===== config.mk =====
export PLATFORM = ihp-sg13g2
export DESIGN_NAME = hourly_strike_generator_flat
export DESIGN_NICKNAME = d
export VERILOG_FILES = /design/src/rtl/hourly_strike_generator_if.sv /design/src/rtl/hourly_strike_generator.sv /design/src/flat_wrapper.sv
export SDC_FILE = /design/constraint.sdc
export NUM_CORES = 1
export LEC_CHECK = 0
export BUFFER_PORTS_ARGS = -buffer_cell sg13g2_buf_2
export CORE_ASPECT_RATIO = 0.8
export CORE_UTILIZATION = 60
export DETAILED_ROUTE_END_ITERATION = 16
export MAX_ROUTING_LAYER = Metal4
export PLACE_DENSITY = 0.94
export RECOVER_POWER = 100
export SLEW_MARGIN = 20
export SYNTH_ARGS = -nofsm -noshare
export SYNTH_HDL_FRONTEND = slang
export SYNTH_SLANG_ARGS = --single-unit

===== constraint.sdc =====
create_clock -name CLK -period 4.1 [get_ports CLK]
set_clock_uncertainty 0.15 [all_clocks]
set_input_delay 0.82 -clock CLK [delete_from_list [all_inputs] [get_ports CLK]]
set_output_delay 0.82 -clock CLK [all_outputs]
set_load 0.05 [all_outputs]

===== src/rtl/hourly_strike_generator_if.sv =====
// Bundle of controls, BCD time digits and chime outputs between the time chain and buzzer driver.
// Pure wiring, no latency of its own.
// No backpressure: every signal is a level or one-cycle strobe.
interface hourly_strike_generator_if;
    logic       EN_work;
    logic       tick_1hz;
    logic       test_strike;
    logic [3:0] sec_low;
    logic [3:0] sec_high;
    logic [3:0] min_low;
    logic [3:0] min_high;
    logic [3:0] hour_low;
    logic [3:0] hour_high;
    logic       Chime;
    logic       Chime_tone;
    logic       busy;
    logic [3:0] strikes_left;

    modport master (
        output EN_work, tick_1hz, test_strike,
        output sec_low, sec_high, min_low, min_high, hour_low, hour_high,
        input  Chime, Chime_tone, busy, strikes_left
    );

    modport slave (
        input  EN_work, tick_1hz, test_strike,
        input  sec_low, sec_high, min_low, min_high, hour_low, hour_high,
        output Chime, Chime_tone, busy, strikes_left
    );
endinterface


===== src/rtl/hourly_strike_generator.sv =====
// Emits a train of N timed strike pulses (with gated tone) at hh:00:00 or on a manual test strike.
// Latency: Chime rises the cycle after the trigger edge; all outputs are registered.
// No backpressure: triggers arriving while a train runs are dropped; EN_work=1 aborts at the next edge.
module hourly_strike_generator #(
    parameter int MODE        = 1,
    parameter int FIXED_COUNT = 3,
    parameter int ON_CYCLES   = 4,
    parameter int OFF_CYCLES  = 3,
    parameter int TONE_HALF   = 1,
    parameter int CNT_W       = 16
) (
    input  logic CLK,
    input  logic RST,
    hourly_strike_generator_if.slave bus
);

    typedef enum logic [1:0] {
        ST_IDLE = 2'd0,
        ST_ON   = 2'd1,
        ST_OFF  = 2'd2
    } state_t;

    localparam logic [3:0]       FIXED_N   = 4'(FIXED_COUNT);
    localparam logic [CNT_W-1:0] ON_LAST   = CNT_W'(ON_CYCLES - 1);
    localparam logic [CNT_W-1:0] OFF_LAST  = CNT_W'(OFF_CYCLES - 1);
    localparam logic [CNT_W-1:0] TONE_LAST = CNT_W'(TONE_HALF - 1);
    localparam logic [CNT_W-1:0] CNT_ONE   = CNT_W'(1);

    state_t           state_q, state_d;
    logic [CNT_W-1:0] phase_q, phase_d;
    logic [CNT_W-1:0] tone_cnt_q, tone_cnt_d;
    logic [3:0]       left_q, left_d;
    logic             tone_q, tone_d;
    logic             chime_q, busy_q;

    logic [7:0] hour_val;
    logic       hour_ok;
    logic       at_top;
    logic [3:0] hour_mod;
    logic [3:0] hour12;
    logic [3:0] strike_n;
    logic       time_trig;
    logic       man_trig;

    // Decode the BCD hour into a 12-hour strike count; invalid digits fall back to the fixed count.
    always_comb begin
        hour_val  = {4'd0, bus.hour_high} * 8'd10 + {4'd0, bus.hour_low};
        hour_ok   = (bus.hour_low <= 4'd9) && (bus.hour_high <= 4'd2) && (hour_val <= 8'd23);
        at_top    = (bus.sec_low == 4'd0) && (bus.sec_high == 4'd0) &&
                    (bus.min_low == 4'd0) && (bus.min_high == 4'd0);
        // For 12..23 the low nibble minus 12 (mod 16) equals hour-12, which always fits in 4 bits.
        hour_mod  = (hour_val >= 8'd12) ? (hour_val[3:0] - 4'd12) : hour_val[3:0];
        hour12    = (hour_mod == 4'd0) ? 4'd12 : hour_mod;
        strike_n  = ((MODE == 1) && hour_ok) ? hour12 : FIXED_N;
        time_trig = bus.tick_1hz && !bus.EN_work && at_top && hour_ok;
        man_trig  = bus.test_strike && !bus.EN_work;
    end

    // Next-state logic: strike/gap phase timing, strike countdown and tone toggling.
    always_comb begin
        state_d    = state_q;
        phase_d    = phase_q;
        tone_cnt_d = tone_cnt_q;
        left_d     = left_q;
        tone_d     = 1'b0;
        if (bus.EN_work) begin
            state_d    = ST_IDLE;
            phase_d    = '0;
            tone_cnt_d = '0;
            left_d     = 4'd0;
        end else begin
            case (state_q)
                ST_IDLE: begin
                    if (time_trig || man_trig) begin
                        state_d    = ST_ON;
                        phase_d    = '0;
                        tone_cnt_d = '0;
                        left_d     = strike_n;
                        tone_d     = 1'b1;
                    end
                end
                ST_ON: begin
                    if (phase_q == ON_LAST) begin
                        phase_d    = '0;
                        tone_cnt_d = '0;
                        left_d     = left_q - 4'd1;
                        state_d    = (left_q == 4'd1) ? ST_IDLE : ST_OFF;
                    end else begin
                        phase_d = phase_q + CNT_ONE;
                        if (tone_cnt_q == TONE_LAST) begin
                            tone_cnt_d = '0;
                            tone_d     = ~tone_q;
                        end else begin
                            tone_cnt_d = tone_cnt_q + CNT_ONE;
                            tone_d     = tone_q;
                        end
                    end
                end
                ST_OFF: begin
                    if (phase_q == OFF_LAST) begin
                        state_d    = ST_ON;
                        phase_d    = '0;
                        tone_cnt_d = '0;
                        tone_d     = 1'b1;
                    end else begin
                        phase_d = phase_q + CNT_ONE;
                    end
                end
                default: begin
                    state_d    = ST_IDLE;
                    phase_d    = '0;
                    tone_cnt_d = '0;
                    left_d     = 4'd0;
                end
            endcase
        end
    end

    // State, counters and registered outputs; reset clears everything asynchronously.
    always_ff @(posedge CLK or posedge RST) begin
        if (RST) begin
            state_q    <= ST_IDLE;
            phase_q    <= '0;
            tone_cnt_q <= '0;
            left_q     <= 4'd0;
            tone_q     <= 1'b0;
            chime_q    <= 1'b0;
            busy_q     <= 1'b0;
        end else begin
            state_q    <= state_d;
            phase_q    <= phase_d;
            tone_cnt_q <= tone_cnt_d;
            left_q     <= left_d;
            tone_q     <= tone_d;
            chime_q    <= (state_d == ST_ON);
            busy_q     <= (state_d != ST_IDLE);
        end
    end

    assign bus.Chime        = chime_q;
    assign bus.Chime_tone   = tone_q;
    assign bus.busy         = busy_q;
    assign bus.strikes_left = left_q;

endmodule

===== src/flat_wrapper.sv =====
// flat-port wrapper written by rule: the top's interface ports become plain ports
module hourly_strike_generator_flat 
#(
    parameter int MODE        = 1,
    parameter int FIXED_COUNT = 3,
    parameter int ON_CYCLES   = 4,
    parameter int OFF_CYCLES  = 3,
    parameter int TONE_HALF   = 1,
    parameter int CNT_W       = 16
)
  (CLK, RST, bus_EN_work, bus_tick_1hz, bus_test_strike, bus_sec_low, bus_sec_high, bus_min_low, bus_min_high, bus_hour_low, bus_hour_high, bus_Chime, bus_Chime_tone, bus_busy, bus_strikes_left);
  hourly_strike_generator_if bus_i ();
  input  logic CLK;
  input  logic RST;
  input wire logic [$bits(bus_i.EN_work)-1:0] bus_EN_work;
  input wire logic [$bits(bus_i.tick_1hz)-1:0] bus_tick_1hz;
  input wire logic [$bits(bus_i.test_strike)-1:0] bus_test_strike;
  input wire logic [$bits(bus_i.sec_low)-1:0] bus_sec_low;
  input wire logic [$bits(bus_i.sec_high)-1:0] bus_sec_high;
  input wire logic [$bits(bus_i.min_low)-1:0] bus_min_low;
  input wire logic [$bits(bus_i.min_high)-1:0] bus_min_high;
  input wire logic [$bits(bus_i.hour_low)-1:0] bus_hour_low;
  input wire logic [$bits(bus_i.hour_high)-1:0] bus_hour_high;
  output wire logic [$bits(bus_i.Chime)-1:0] bus_Chime;
  output wire logic [$bits(bus_i.Chime_tone)-1:0] bus_Chime_tone;
  output wire logic [$bits(bus_i.busy)-1:0] bus_busy;
  output wire logic [$bits(bus_i.strikes_left)-1:0] bus_strikes_left;
  assign bus_i.EN_work = bus_EN_work;
  assign bus_i.tick_1hz = bus_tick_1hz;
  assign bus_i.test_strike = bus_test_strike;
  assign bus_i.sec_low = bus_sec_low;
  assign bus_i.sec_high = bus_sec_high;
  assign bus_i.min_low = bus_min_low;
  assign bus_i.min_high = bus_min_high;
  assign bus_i.hour_low = bus_hour_low;
  assign bus_i.hour_high = bus_hour_high;
  assign bus_Chime = bus_i.Chime;
  assign bus_Chime_tone = bus_i.Chime_tone;
  assign bus_busy = bus_i.busy;
  assign bus_strikes_left = bus_i.strikes_left;
  hourly_strike_generator #(.MODE(MODE), .FIXED_COUNT(FIXED_COUNT), .ON_CYCLES(ON_CYCLES), .OFF_CYCLES(OFF_CYCLES), .TONE_HALF(TONE_HALF), .CNT_W(CNT_W)) u_core (.CLK(CLK), .RST(RST), .bus(bus_i));
endmodule

==> results of run 1 <==
## worst max path at each step
stage	endpoint	slack, ps
after floorplan	u_core.tone_cnt_q[13]	1930
after global placement	u_core.phase_q[4]	1550
after detailed placement	u_core.phase_q[4]	1450
after CTS	u_core.phase_q[4]	1690
after global routing	u_core.phase_q[4]	1400
final	u_core.phase_q[4]	1560
## cell usage after synthesis
| cell type | instances | area (sq um) |
|---|---|---|
| sg13g2_nand3b_1 | 4 | 50.80 |
| sg13g2_buf_8 | 3 | 70.76 |
| sg13g2_nand2b_1 | 4 | 36.29 |
| sg13g2_a22oi_1 | 9 | 97.64 |
| sg13g2_nor2b_1 | 5 | 45.36 |
| sg13g2_a21o_1 | 10 | 127.0 |
| sg13g2_or4_1 | 1 | 14.52 |
| sg13g2_dfrbpq_1 | 40 | 1960 |
| sg13g2_nor2_2 | 2 | 21.77 |
| sg13g2_buf_1 | 7 | 50.80 |
| sg13g2_nand2_1 | 23 | 166.9 |
| sg13g2_or2_1 | 3 | 27.22 |
| sg13g2_nand2_2 | 1 | 10.89 |
| sg13g2_a221oi_1 | 3 | 43.55 |
| sg13g2_and2_1 | 11 | 99.79 |
| sg13g2_nand4_1 | 6 | 65.32 |
| sg13g2_nor4_1 | 12 | 130.6 |
| sg13g2_nand3_1 | 21 | 190.5 |
| sg13g2_a21oi_2 | 3 | 43.55 |
| sg13g2_a21oi_1 | 37 | 335.7 |
| sg13g2_and4_1 | 5 | 72.58 |
| sg13g2_buf_2 | 1 | 9.072 |
| sg13g2_xnor2_1 | 6 | 87.09 |
| sg13g2_inv_1 | 31 | 168.7 |
| sg13g2_or4_2 | 1 | 16.33 |
| sg13g2_mux2_1 | 3 | 54.43 |
| sg13g2_nor2_1 | 23 | 166.9 |
| sg13g2_xor2_1 | 4 | 58.06 |
| sg13g2_and3_1 | 2 | 25.40 |
| sg13g2_and3_2 | 1 | 12.70 |
| sg13g2_nor3_1 | 8 | 72.58 |
| sg13g2_o21ai_1 | 41 | 372.0 |
| sg13g2_buf_4 | 1 | 14.52 |
## worst register-to-register path, stage by stage (launching register included)
cell and delay, ps:
sg13g2_dfrbpq_1 270, sg13g2_and4_1 260, sg13g2_nand3_1 240, sg13g2_nor2_2 170, sg13g2_and3_2 210, sg13g2_nand3_1 120
sg13g2_mux2_1 150, sg13g2_a21o_1 110
## routing by layer
layer   part of all wire, %  global-route usage, %  vias up
Metal5                    0                      -        -
Metal4                  5.7                0.03163        0
Metal3                   46                  12.95      119
Metal2                   48                  20.52     1105
Metal1                    -                      -     1305
## layout make-up
class,count,area (sq um),share of cell area [%]
inverters,31,168.7,3.307
flip-flops and latches,40,1960,38.41
repair buffers,51,417.3,8.179
multi-input cells,249,2426,47.55
clock buffers,9,130.6,2.560
## kinds of logic (layout without fill, tap and decap cells)
logic type	count (synthesis)	after routing	share of synthesized area (%)
muxes	3	3	1.153
AOI/OAI and AO/OA	103	103	21.60
DFF	40	40	41.53
xor gates and xnor gates	10	10	3.076
buffers and inverters	43	91	6.652
and+or+nand+nor	133	133	25.99
## flip-flops by register name, summed over array words and instances, names as in the netlist
register / count
u_core.phase_q: 16
u_core.bus.Chime_tone: 1
u_core.bus.Chime: 1
u_core.state_q: 1
u_core.bus.strikes_left: 4
u_core.bus.busy: 1
u_core.tone_cnt_q: 16
## power by group
part | internal [mW] | switching (mW) | total (mW)
clock network | 0.0804 | 0.0846 | 0.165
registers | 0.560 | 0.0186 | 0.578
logic | 0.0492 | 0.0946 | 0.144
## through the flow
stage	power [mW]	std cells	utilization [%]	hold WS, ps	setup slack [ps]
3_3_place_gp	0.7272	371	66.99	143.3	1550
5_1_grt	0.9239	380	68.25	198.5	1405
3_5_place_dp	0.7316	371	66.99	162.5	1446
6_report	0.8875	380	68.25	170.2	1560
2_1_floorplan	0.6897	332	-	132.2	1934
4_1_cts	0.8940	380	68.74	174.0	1688
==> impl_metrics.json, run 1 <==
{
  "drc": 0,
  "effective_utilization_at_floorplan_pct": 63.13,
  "num_rows": 20,
  "grt_start_max_net_pins": 9,
  "layout-drive-gt1-share_pct": 10.26,
  "timing.final.setup_violations": 0,
  "n_antenna_cell": 0,
  "numCtsBuffers": 9,
  "slowest_delay_ps": 330,
  "critical_path.endpoint_type": "flop",
  "route.layer.metal2.wl_microns": 4104,
  "grt_util_all_layers_pct": 11.35,
  "highest_count_cells_in_the_layout_ignoring_fill_and_taps": "41 x sg13g2_o21ai_1, 40 x sg13g2_a21oi_1, 40 x sg13g2_dfrbpq_1",
  "cellLeakagePower_nw": 178.7,
  "synthDistinctLibCells": 33,
  "p_per_area_nw_per_um2": 173.9,
  "grt_setup_unrepaired": "no",
  "crit_path_top_delay_cell": "sg13g2_a221oi_1",
  "die_width_microns": 134.2,
  "final_hold_viol_count": 0,
  "maxCapViolations": 0,
  "postSynthAreaPerCell_sq_um": 14.21,
  "r2r-end": "u_core.phase_q[15]",
  "number_of_gates_given_a_new_drive_strength_after_cts": 0,
  "io_buffer_count": 35,
  "cp.depth": 10,
  "ir_drop_mv": 2.136,
  "drt-pass1-iter-count": 4,
  "period_needed_ps": 2540,
  "total_of_warnings_raised_by_yosys": 1,
  "h_tree_lvls": 3,
  "area.growth.synth_to_final_pct": 8.112,
  "ff2ff_path_depth": 7,
  "route.metal4.wl_microns": 484,
  "master_cell_of_the_clock_root_buffer": "sg13g2_buf_4",
  "wl_per_cell_microns": 22.31,
  "layout.filler_cells": 343,
  "syn-cell-area_sq_um": 4719,
  "dp_hpwl_microns": 6708,
  "timing.hold.worst_endpoint": "u_core.bus.strikes_left[3]",
  "globalRoute.totalOverflow": 0,
  "cts_tree": "built",
  "whs_path_depth": 2,
  "clock_latency_late_sink_ps": 230,
  "die_h_microns": 114.3,
  "timing.critical_path.arrival_ps": 2490,
  "post-cts-setup-buffer-count": 0,
  "tap_cells": 0,
  "outcome": "finished clean",
  "top_family_by_delay_on_critical_path": "compound AO/OA/AOI/OAI gates",
  "max_clock_freq_mhz": 393.7,
  "worst_path_class_setup": "primary input to flop",
  "detailedRoute.firstIterationViolations": 206,
  "worst-path-max-fanout": 8,
  "worstPathBufferInverterCount": 3,
  "worstReg2RegStart": "u_core.phase_q[0]",
  "total_wire_length_after_detailed_routing_microns": 8479,
  "cts_buffer_depth": 2,
  "fanout_violations": 0,
  "clkSlewWorstSetupHoldPaths_ps": 40,
  "critical_path_required_ps": 4050,
  "cell_area_after_placement_sq_um": 5008,
  "detailroute.via_count": 2529,
  "grt_first_pass_wirelength_microns": 14280,
  "final_area_sq_um": 5102,
  "cts-hold-fix-buffers": 0,
  "route.metal3.wl_microns": 3889,
  "detail_route.vias_per_cell": 6.655,
  "clock-sinks": 40,
  "min_path_type": "flop to flop",
  "origin_of_the_worst_setup_path": "bus_hour_high[1]",
  "layout_commonest_cell": "sg13g2_o21ai_1",
  "die_ar_sq_um": 15340,
  "layout_worst_path_cycle_share_pct": 61.95,
  "critical-path-top-cell-by-count": "sg13g2_buf_1",
  "num_io_pins": 36,
  "critical_path.startpoint_type": "primary input",
  "finish.net_count": 411,
  "postSynthRegisterBits": 40,
  "finalSetupTns_ps": 0,
  "tightest_slew_ps": 462.8,
  "route.antenna.remaining_nets": 0,
  "final-max-slew-violation-count": 0,
  "crit_chain": "buf_1 -> buf_1 -> nand3b_1 -> and2_1 -> a221oi_1 -> a21o_1 -> a21oi_1 -> nand2_1 -> buf_1 -> a21oi_1",
  "r2r_setup_slack_ps": 2320,
  "hp-start": "u_core.bus.strikes_left[3]",
  "worst_slew_margin_rel_pct": 81.54,
  "synth_seq_area_share_pct": 41.53,
  "grt_antenna_before_repair": 0,
  "count_of_mapped_cells_out_of_synthesis": 332,
  "synth.net_count": 361,
  "gp_routability_congestion": 0.7403,
  "vias_in_the_first_global_route": 2485,
  "coreArea_sq_um": 7475
}
(Power assumes the default switching activity.)
==> run 2: changes to the inputs <==
Settings changed: CORE_UTILIZATION 60 to 53, PLACE_DENSITY 0.94 to 0.88.
Clock period 4.1 ns to 2.15 ns, I/O delays scaled along.
==> impl_metrics.json, run 2 (same netlist as run 1, synthesis figures left out) <==
{
  "outcome": "finished clean",
  "final-max-slew-violation-count": 0,
  "total_wire_length_after_detailed_routing_microns": 8517,
  "cellLeakagePower_nw": 220.4,
  "clock_latency_late_sink_ps": 220,
  "critical_path.startpoint_type": "primary input",
  "timing.final.setup_violations": 0,
  "num_io_pins": 36,
  "numCtsBuffers": 9,
  "cts_tree": "built",
  "min_path_type": "flop to flop",
  "worst_slack_ps": 288.1,
  "post-cts-setup-buffer-count": 0,
  "worst_slack_at_placement_ps": 167.1,
  "grt_first_pass_wirelength_microns": 13740,
  "fanout_violations": 0,
  "ir_drop_mv": 2.519,
  "grt_setup_unrepaired": "no",
  "layout-drive-gt1-share_pct": 10.13,
  "critical_path_required_ps": 2100,
  "cts-hold-fix-buffers": 0,
  "grt_util_all_layers_pct": 9.884,
  "globalRoute.totalOverflow": 0,
  "ff2ff_path_depth": 7,
  "dp_hpwl_microns": 6662,
  "period_needed_ps": 1862,
  "detailedRoute.firstIterationViolations": 156,
  "worst_setup_path_endpoint": "u_core.phase_q[11]",
  "clkSlewWorstSetupHoldPaths_ps": 40,
  "drc": 0,
  "layout_commonest_cell": "sg13g2_o21ai_1",
  "n_antenna_cell": 0,
  "route.layer.metal2.wl_microns": 4078,
  "finalSetupTns_ps": 0,
  "worst_slew_margin_rel_pct": 86.88,
  "cts_buffer_depth": 2,
  "maxCapViolations": 0,
  "worstReg2RegStart": "u_core.phase_q[0]",
  "worst_path_class_setup": "primary input to flop",
  "gp_routability_congestion": 0.7088,
  "master_cell_of_the_clock_root_buffer": "sg13g2_buf_4",
  "detailroute.via_count": 2441,
  "drt-pass1-iter-count": 4,
  "timing.critical_path.arrival_ps": 1810,
  "wl_per_cell_microns": 22.12,
  "die_ar_sq_um": 16780,
  "tap_cells": 0,
  "worst-path-max-fanout": 8,
  "highest_count_cells_in_the_layout_ignoring_fill_and_taps": "41 x sg13g2_o21ai_1, 40 x sg13g2_a21oi_1, 40 x sg13g2_dfrbpq_1",
  "tightest_slew_ps": 329.0,
  "coreArea_sq_um": 8344,
  "effective_utilization_at_floorplan_pct": 56.56,
  "layout.filler_cells": 456,
  "p_per_area_nw_per_um2": 329.8,
  "utilization_pct": 61.56,
  "final_hold_viol_count": 0,
  "origin_of_the_worst_setup_path": "bus_hour_low[2]",
  "die_width_microns": 140.5,
  "area.growth.synth_to_final_pct": 8.843,
  "die_h_microns": 119.4,
  "max_clock_freq_mhz": 537.1,
  "r2r-end": "u_core.phase_q[15]",
  "detail_route.vias_per_cell": 6.340,
  "critical_path.endpoint_type": "flop",
  "vias_in_the_first_global_route": 2434,
  "grt_start_max_net_pins": 9,
  "route.metal4.wl_microns": 177,
  "io_buffer_count": 35,
  "clock-sinks": 40,
  "layout_worst_path_cycle_share_pct": 86.60,
  "route.metal3.wl_microns": 4261,
  "num_rows": 21,
  "h_tree_lvls": 3,
  "route.antenna.remaining_nets": 0,
  "finish.net_count": 416,
  "r2r_setup_slack_ps": 350,
  "number_of_gates_given_a_new_drive_strength_after_cts": 0,
  "grt_antenna_before_repair": 0
}
## run 2: how the worst min path moves through the flow
stage,start,to,slack (ps),cells after the start
finish,u_core.bus.Chime_tone,u_core.bus.Chime_tone,150,2
global route,u_core.bus.strikes_left[3],u_core.bus.strikes_left[3],180,2
CTS,u_core.bus.Chime_tone,u_core.bus.Chime_tone,160,2
detailed placement,u_core.bus.Chime_tone,u_core.bus.Chime_tone,140,2
global placement,u_core.tone_cnt_q[5],u_core.tone_cnt_q[5],140,1
floorplan,u_core.tone_cnt_q[12],u_core.tone_cnt_q[12],130,1
## run 2: metal layers
| metal | vias up | track usage (%) | share of wire [%] |
|---|---|---|---|
| Metal1 | 1313 | - | - |
| Metal4 | 0 | 0 | 2.1 |
| Metal2 | 1077 | 16.22 | 48 |
| Metal3 | 51 | 12.55 | 50 |
| Metal5 | - | - | 0 |
## run 2: metrics by stage
step	power [mW]	area [sq um]	std cells	hold slack, ps
6_report	1.694	5137	385	153.2
5_1_grt	1.762	5137	385	177.8
4_1_cts	1.705	5175	385	157.4
3_5_place_dp	1.401	5044	376	144.8
3_3_place_gp	1.393	5044	376	144.9
2_1_floorplan	1.315	4719	332	132.2
## run 2: critical path, stage by stage
cell and delay [ps]:
sg13g2_buf_1 140, sg13g2_nand3b_1 140, sg13g2_and2_1 100, sg13g2_a221oi_1 210
sg13g2_a21o_1 180, sg13g2_a21oi_1 210, sg13g2_nand2_2 100, sg13g2_buf_1 200
sg13g2_a21oi_1 100
## run 2: where the power goes
part	total, mW	internal (mW)	switching, mW
clock network	0.308	0.153	0.155
registers	1.10	1.07	0.0369
logic	0.281	0.0964	0.184
total	1.69	1.32	0.376
## run 2: final cells by class
class / instances / area [sq um] / area share [%]
multi-input cells: 249 / 2422 / 47.16
inverters: 31 / 168.7 / 3.285
flip-flops and latches: 40 / 1960 / 38.15
repair buffers: 56 / 455.4 / 8.866
clock buffers: 9 / 130.6 / 2.543
==> run 3: changes to the inputs <==
Settings changed: ABC_AREA set to 1, ABC_CLOCK_PERIOD_IN_PS set to 2150, CORE_UTILIZATION 53 to 52, PLACE_DENSITY 0.88 to 0.87.
==> impl_metrics.json, run 3 <==
{
  "outcome": "finished clean",
  "die_h_microns": 118.7,
  "synthDistinctLibCells": 32,
  "postSynthRegisterBits": 40,
  "slowest_delay_ps": 220,
  "num_rows": 21,
  "detailroute.via_count": 2307,
  "worstReg2RegStart": "u_core.phase_q[1]",
  "timing.hold.worst_endpoint": "u_core.phase_q[8]",
  "worst-path-max-fanout": 7,
  "critical_path.startpoint_type": "primary input",
  "drt-pass1-iter-count": 4,
  "final-max-slew-violation-count": 0,
  "timing.critical_path.arrival_ps": 1880,
  "detail_route.vias_per_cell": 5.977,
  "drc": 0,
  "layout_commonest_cell": "sg13g2_nand2_1",
  "gp_routability_congestion": 0.5333,
  "grt_first_pass_wirelength_microns": 13310,
  "area.growth.synth_to_final_pct": 10.65,
  "wl_per_cell_microns": 20.53,
  "fanout_violations": 0,
  "critical-path-top-cell-by-count": "sg13g2_nand2_1",
  "critical_path.endpoint_type": "flop",
  "synth.net_count": 362,
  "period_needed_ps": 1933,
  "layout.filler_cells": 453,
  "grt_start_max_net_pins": 9,
  "final_area_sq_um": 5033,
  "h_tree_lvls": 3,
  "route.metal4.wl_microns": 404,
  "post-cts-setup-buffer-count": 0,
  "critical_path_required_ps": 2090,
  "cts_tree": "built",
  "postSynthAreaPerCell_sq_um": 13.66,
  "cts_buffer_depth": 2,
  "netlist_top_cells_area": "sg13g2_dfrbpq_1 43%, sg13g2_nand2_1 14%, sg13g2_xnor2_1 5.4%, sg13g2_o21ai_1 5.2%, sg13g2_inv_1 3.9%",
  "route.antenna.remaining_nets": 0,
  "ir_drop_mv": 3.045,
  "whs_path_depth": 2,
  "yosys.cell_count.top_type": "sg13g2_nand2_1",
  "highest_count_cells_in_the_layout_ignoring_fill_and_taps": "85 x sg13g2_nand2_1, 40 x sg13g2_dfrbpq_1, 33 x sg13g2_inv_1",
  "dp_hpwl_microns": 6328,
  "r2r-end": "u_core.phase_q[15]",
  "coreArea_sq_um": 8268,
  "grt_setup_unrepaired": "no",
  "worst_slew_margin_rel_pct": 90.09,
  "clkSlewWorstSetupHoldPaths_ps": 40,
  "io_buffer_count": 35,
  "finalSetupTns_ps": 0,
  "route.metal3.wl_microns": 3201,
  "n_antenna_cell": 0,
  "die_ar_sq_um": 16560,
  "postSynth.topFlopCell": "sg13g2_dfrbpq_1",
  "finish.net_count": 417,
  "total_wire_length_after_detailed_routing_microns": 7924,
  "layout_worst_path_cycle_share_pct": 89.91,
  "die_width_microns": 139.6,
  "effective_utilization_at_floorplan_pct": 55.01,
  "final_hold_viol_count": 0,
  "min_path_type": "flop to flop",
  "crit_chain": "buf_2 -> nand2_1 -> o21ai_1 -> a21oi_2 -> xnor2_1 -> nand2_1 -> nand3_1 -> nand2_1 -> nor2b_2 -> inv_4 -> nand2_2 -> buf_2 -> nand2_1 -> o21ai_1",
  "r2r_setup_slack_ps": 380,
  "clock_latency_late_sink_ps": 230,
  "clock-sinks": 40,
  "syn-cell-area_sq_um": 4549,
  "max_clock_freq_mhz": 517.3,
  "hp-start": "u_core.phase_q[8]",
  "number_of_gates_given_a_new_drive_strength_after_cts": 0,
  "route.layer.metal2.wl_microns": 4318,
  "detailedRoute.firstIterationViolations": 117,
  "cell_type_with_the_largest_total_area_after_synthesis": "sg13g2_dfrbpq_1",
  "grt_util_all_layers_pct": 9.746,
  "post-synth-top-area-fraction_pct": 43.08,
  "master_cell_of_the_clock_root_buffer": "sg13g2_buf_4",
  "count_of_mapped_cells_out_of_synthesis": 333,
  "worstPathBufferInverterCount": 3,
  "p_per_area_nw_per_um2": 306.2,
  "globalRoute.totalOverflow": 0,
  "numCtsBuffers": 9,
  "worst_path_class_setup": "primary input to flop",
  "synth_seq_area_share_pct": 43.08,
  "num_io_pins": 36,
  "ff2ff_path_depth": 14,
  "tap_cells": 0,
  "cellLeakagePower_nw": 223.5,
  "tightest_slew_ps": 248.4,
  "cts-hold-fix-buffers": 0,
  "netlist_top_cells_count": "85 x sg13g2_nand2_1, 40 x sg13g2_dfrbpq_1, 33 x sg13g2_inv_1",
  "vias_in_the_first_global_route": 2355,
  "timing.final.setup_violations": 0,
  "grt_antenna_before_repair": 0,
  "total_of_warnings_raised_by_yosys": 1,
  "layout-drive-gt1-share_pct": 15.03,
  "cell_area_after_placement_sq_um": 4917,
  "maxCapViolations": 0,
  "top_family_by_delay_on_critical_path": "simple AND/OR/NAND/NOR gates",
  "crit_path_top_delay_cell": "sg13g2_o21ai_1"
}
-- run 3: cell types whose count changed in the layout (fill, tap and decap cells not counted), moves of 6 or more --
cell            before  now
sg13g2_nand2_1      23   85
sg13g2_a21oi_1      40   12
sg13g2_o21ai_1      41   26
sg13g2_buf_1        29   18
sg13g2_xnor2_1       6   17
sg13g2_and2_1       11    2
sg13g2_a21o_1       10    2
sg13g2_a22oi_1       9    1
sg13g2_nor4_1       12    5
sg13g2_nor2b_1       5   11
-- run 3: power by group --
group	internal [mW]	switching (mW)
Sequential	1.03	0.0115
Combinational	0.0626	0.122
Clock	0.153	0.164
Total	1.24	0.298
-- run 3: cell type report --
type | count | area [sq um] | share of cell area (%)
multi-input cells | 255 | 2351 | 46.72
repair buffers | 47 | 393.7 | 7.823
flip-flops and latches | 40 | 1960 | 38.93
clock buffers | 9 | 130.6 | 2.596
inverters | 35 | 197.8 | 3.929
-- run 3: worst reg2reg max path, stage delays in order (launching register included) --
cell             delay [ps]
sg13g2_dfrbpq_1         210
sg13g2_nand2_2           80
sg13g2_inv_1             60
sg13g2_nand2_2           70
sg13g2_nor2_2            60
sg13g2_inv_1             60
sg13g2_nor2_2           100
sg13g2_nand2b_2         110
sg13g2_nor3_2           130
sg13g2_nand3_1          190
sg13g2_nor3_2           130
sg13g2_nand2_1           90
sg13g2_xnor2_1          110
sg13g2_nand2_1           40
sg13g2_nand2_1           50
-- run 3: kinds of logic after synthesis --
kind of cell           Yosys count  share of synthesized area, %
AO/OA/AOI/OAI                   42                         8.695
XOR/XNOR                        22                         7.020
buffers and inverters           38                         5.225
flip-flops                      40                         43.08
AND/OR/NAND/NOR                191                         35.98
-- run 3: worst max-delay path by stage --
stage                     start              endpoint  slack (ps)  depth (start not counted)
6_report       bus_hour_high[0]  u_core.tone_cnt_q[3]         220                         14
5_1_grt        bus_hour_high[0]  u_core.tone_cnt_q[3]          30                         14
4_1_cts        bus_hour_high[0]  u_core.tone_cnt_q[3]         250                         14
3_5_place_dp   bus_hour_high[0]  u_core.tone_cnt_q[9]          10                         14
3_3_place_gp   bus_hour_high[0]  u_core.tone_cnt_q[2]         180                         14
2_1_floorplan  bus_hour_high[0]  u_core.tone_cnt_q[4]         420                         13
-- run 3: stage by stage --
| step | power [mW] | setup WS, ps | instances | util [%] | hold slack [ps] |
|---|---|---|---|---|---|
| finish | 1.541 | 217.0 | 386 | 60.87 | 160.9 |
| floorplan | 1.178 | 422.7 | 333 | - | 124.8 |
| CTS | 1.553 | 254.7 | 386 | 61.05 | 160.2 |
| global route | 1.602 | 34.44 | 386 | 60.87 | 179.9 |
| detailed placement | 1.239 | 13.35 | 377 | 59.47 | 150.9 |
| global placement | 1.232 | 183.4 | 377 | 59.47 | 141.4 |
-- run 3: layer usage --
| layer | vias up | part of all wire (%) | global-route usage, % |
|---|---|---|---|
| Metal5 | - | 0 | - |
| Metal4 | 0 | 5.1 | 0.2278 |
| Metal3 | 65 | 40 | 10.48 |
| Metal2 | 1028 | 54 | 18.28 |
| Metal1 | 1214 | - | - |
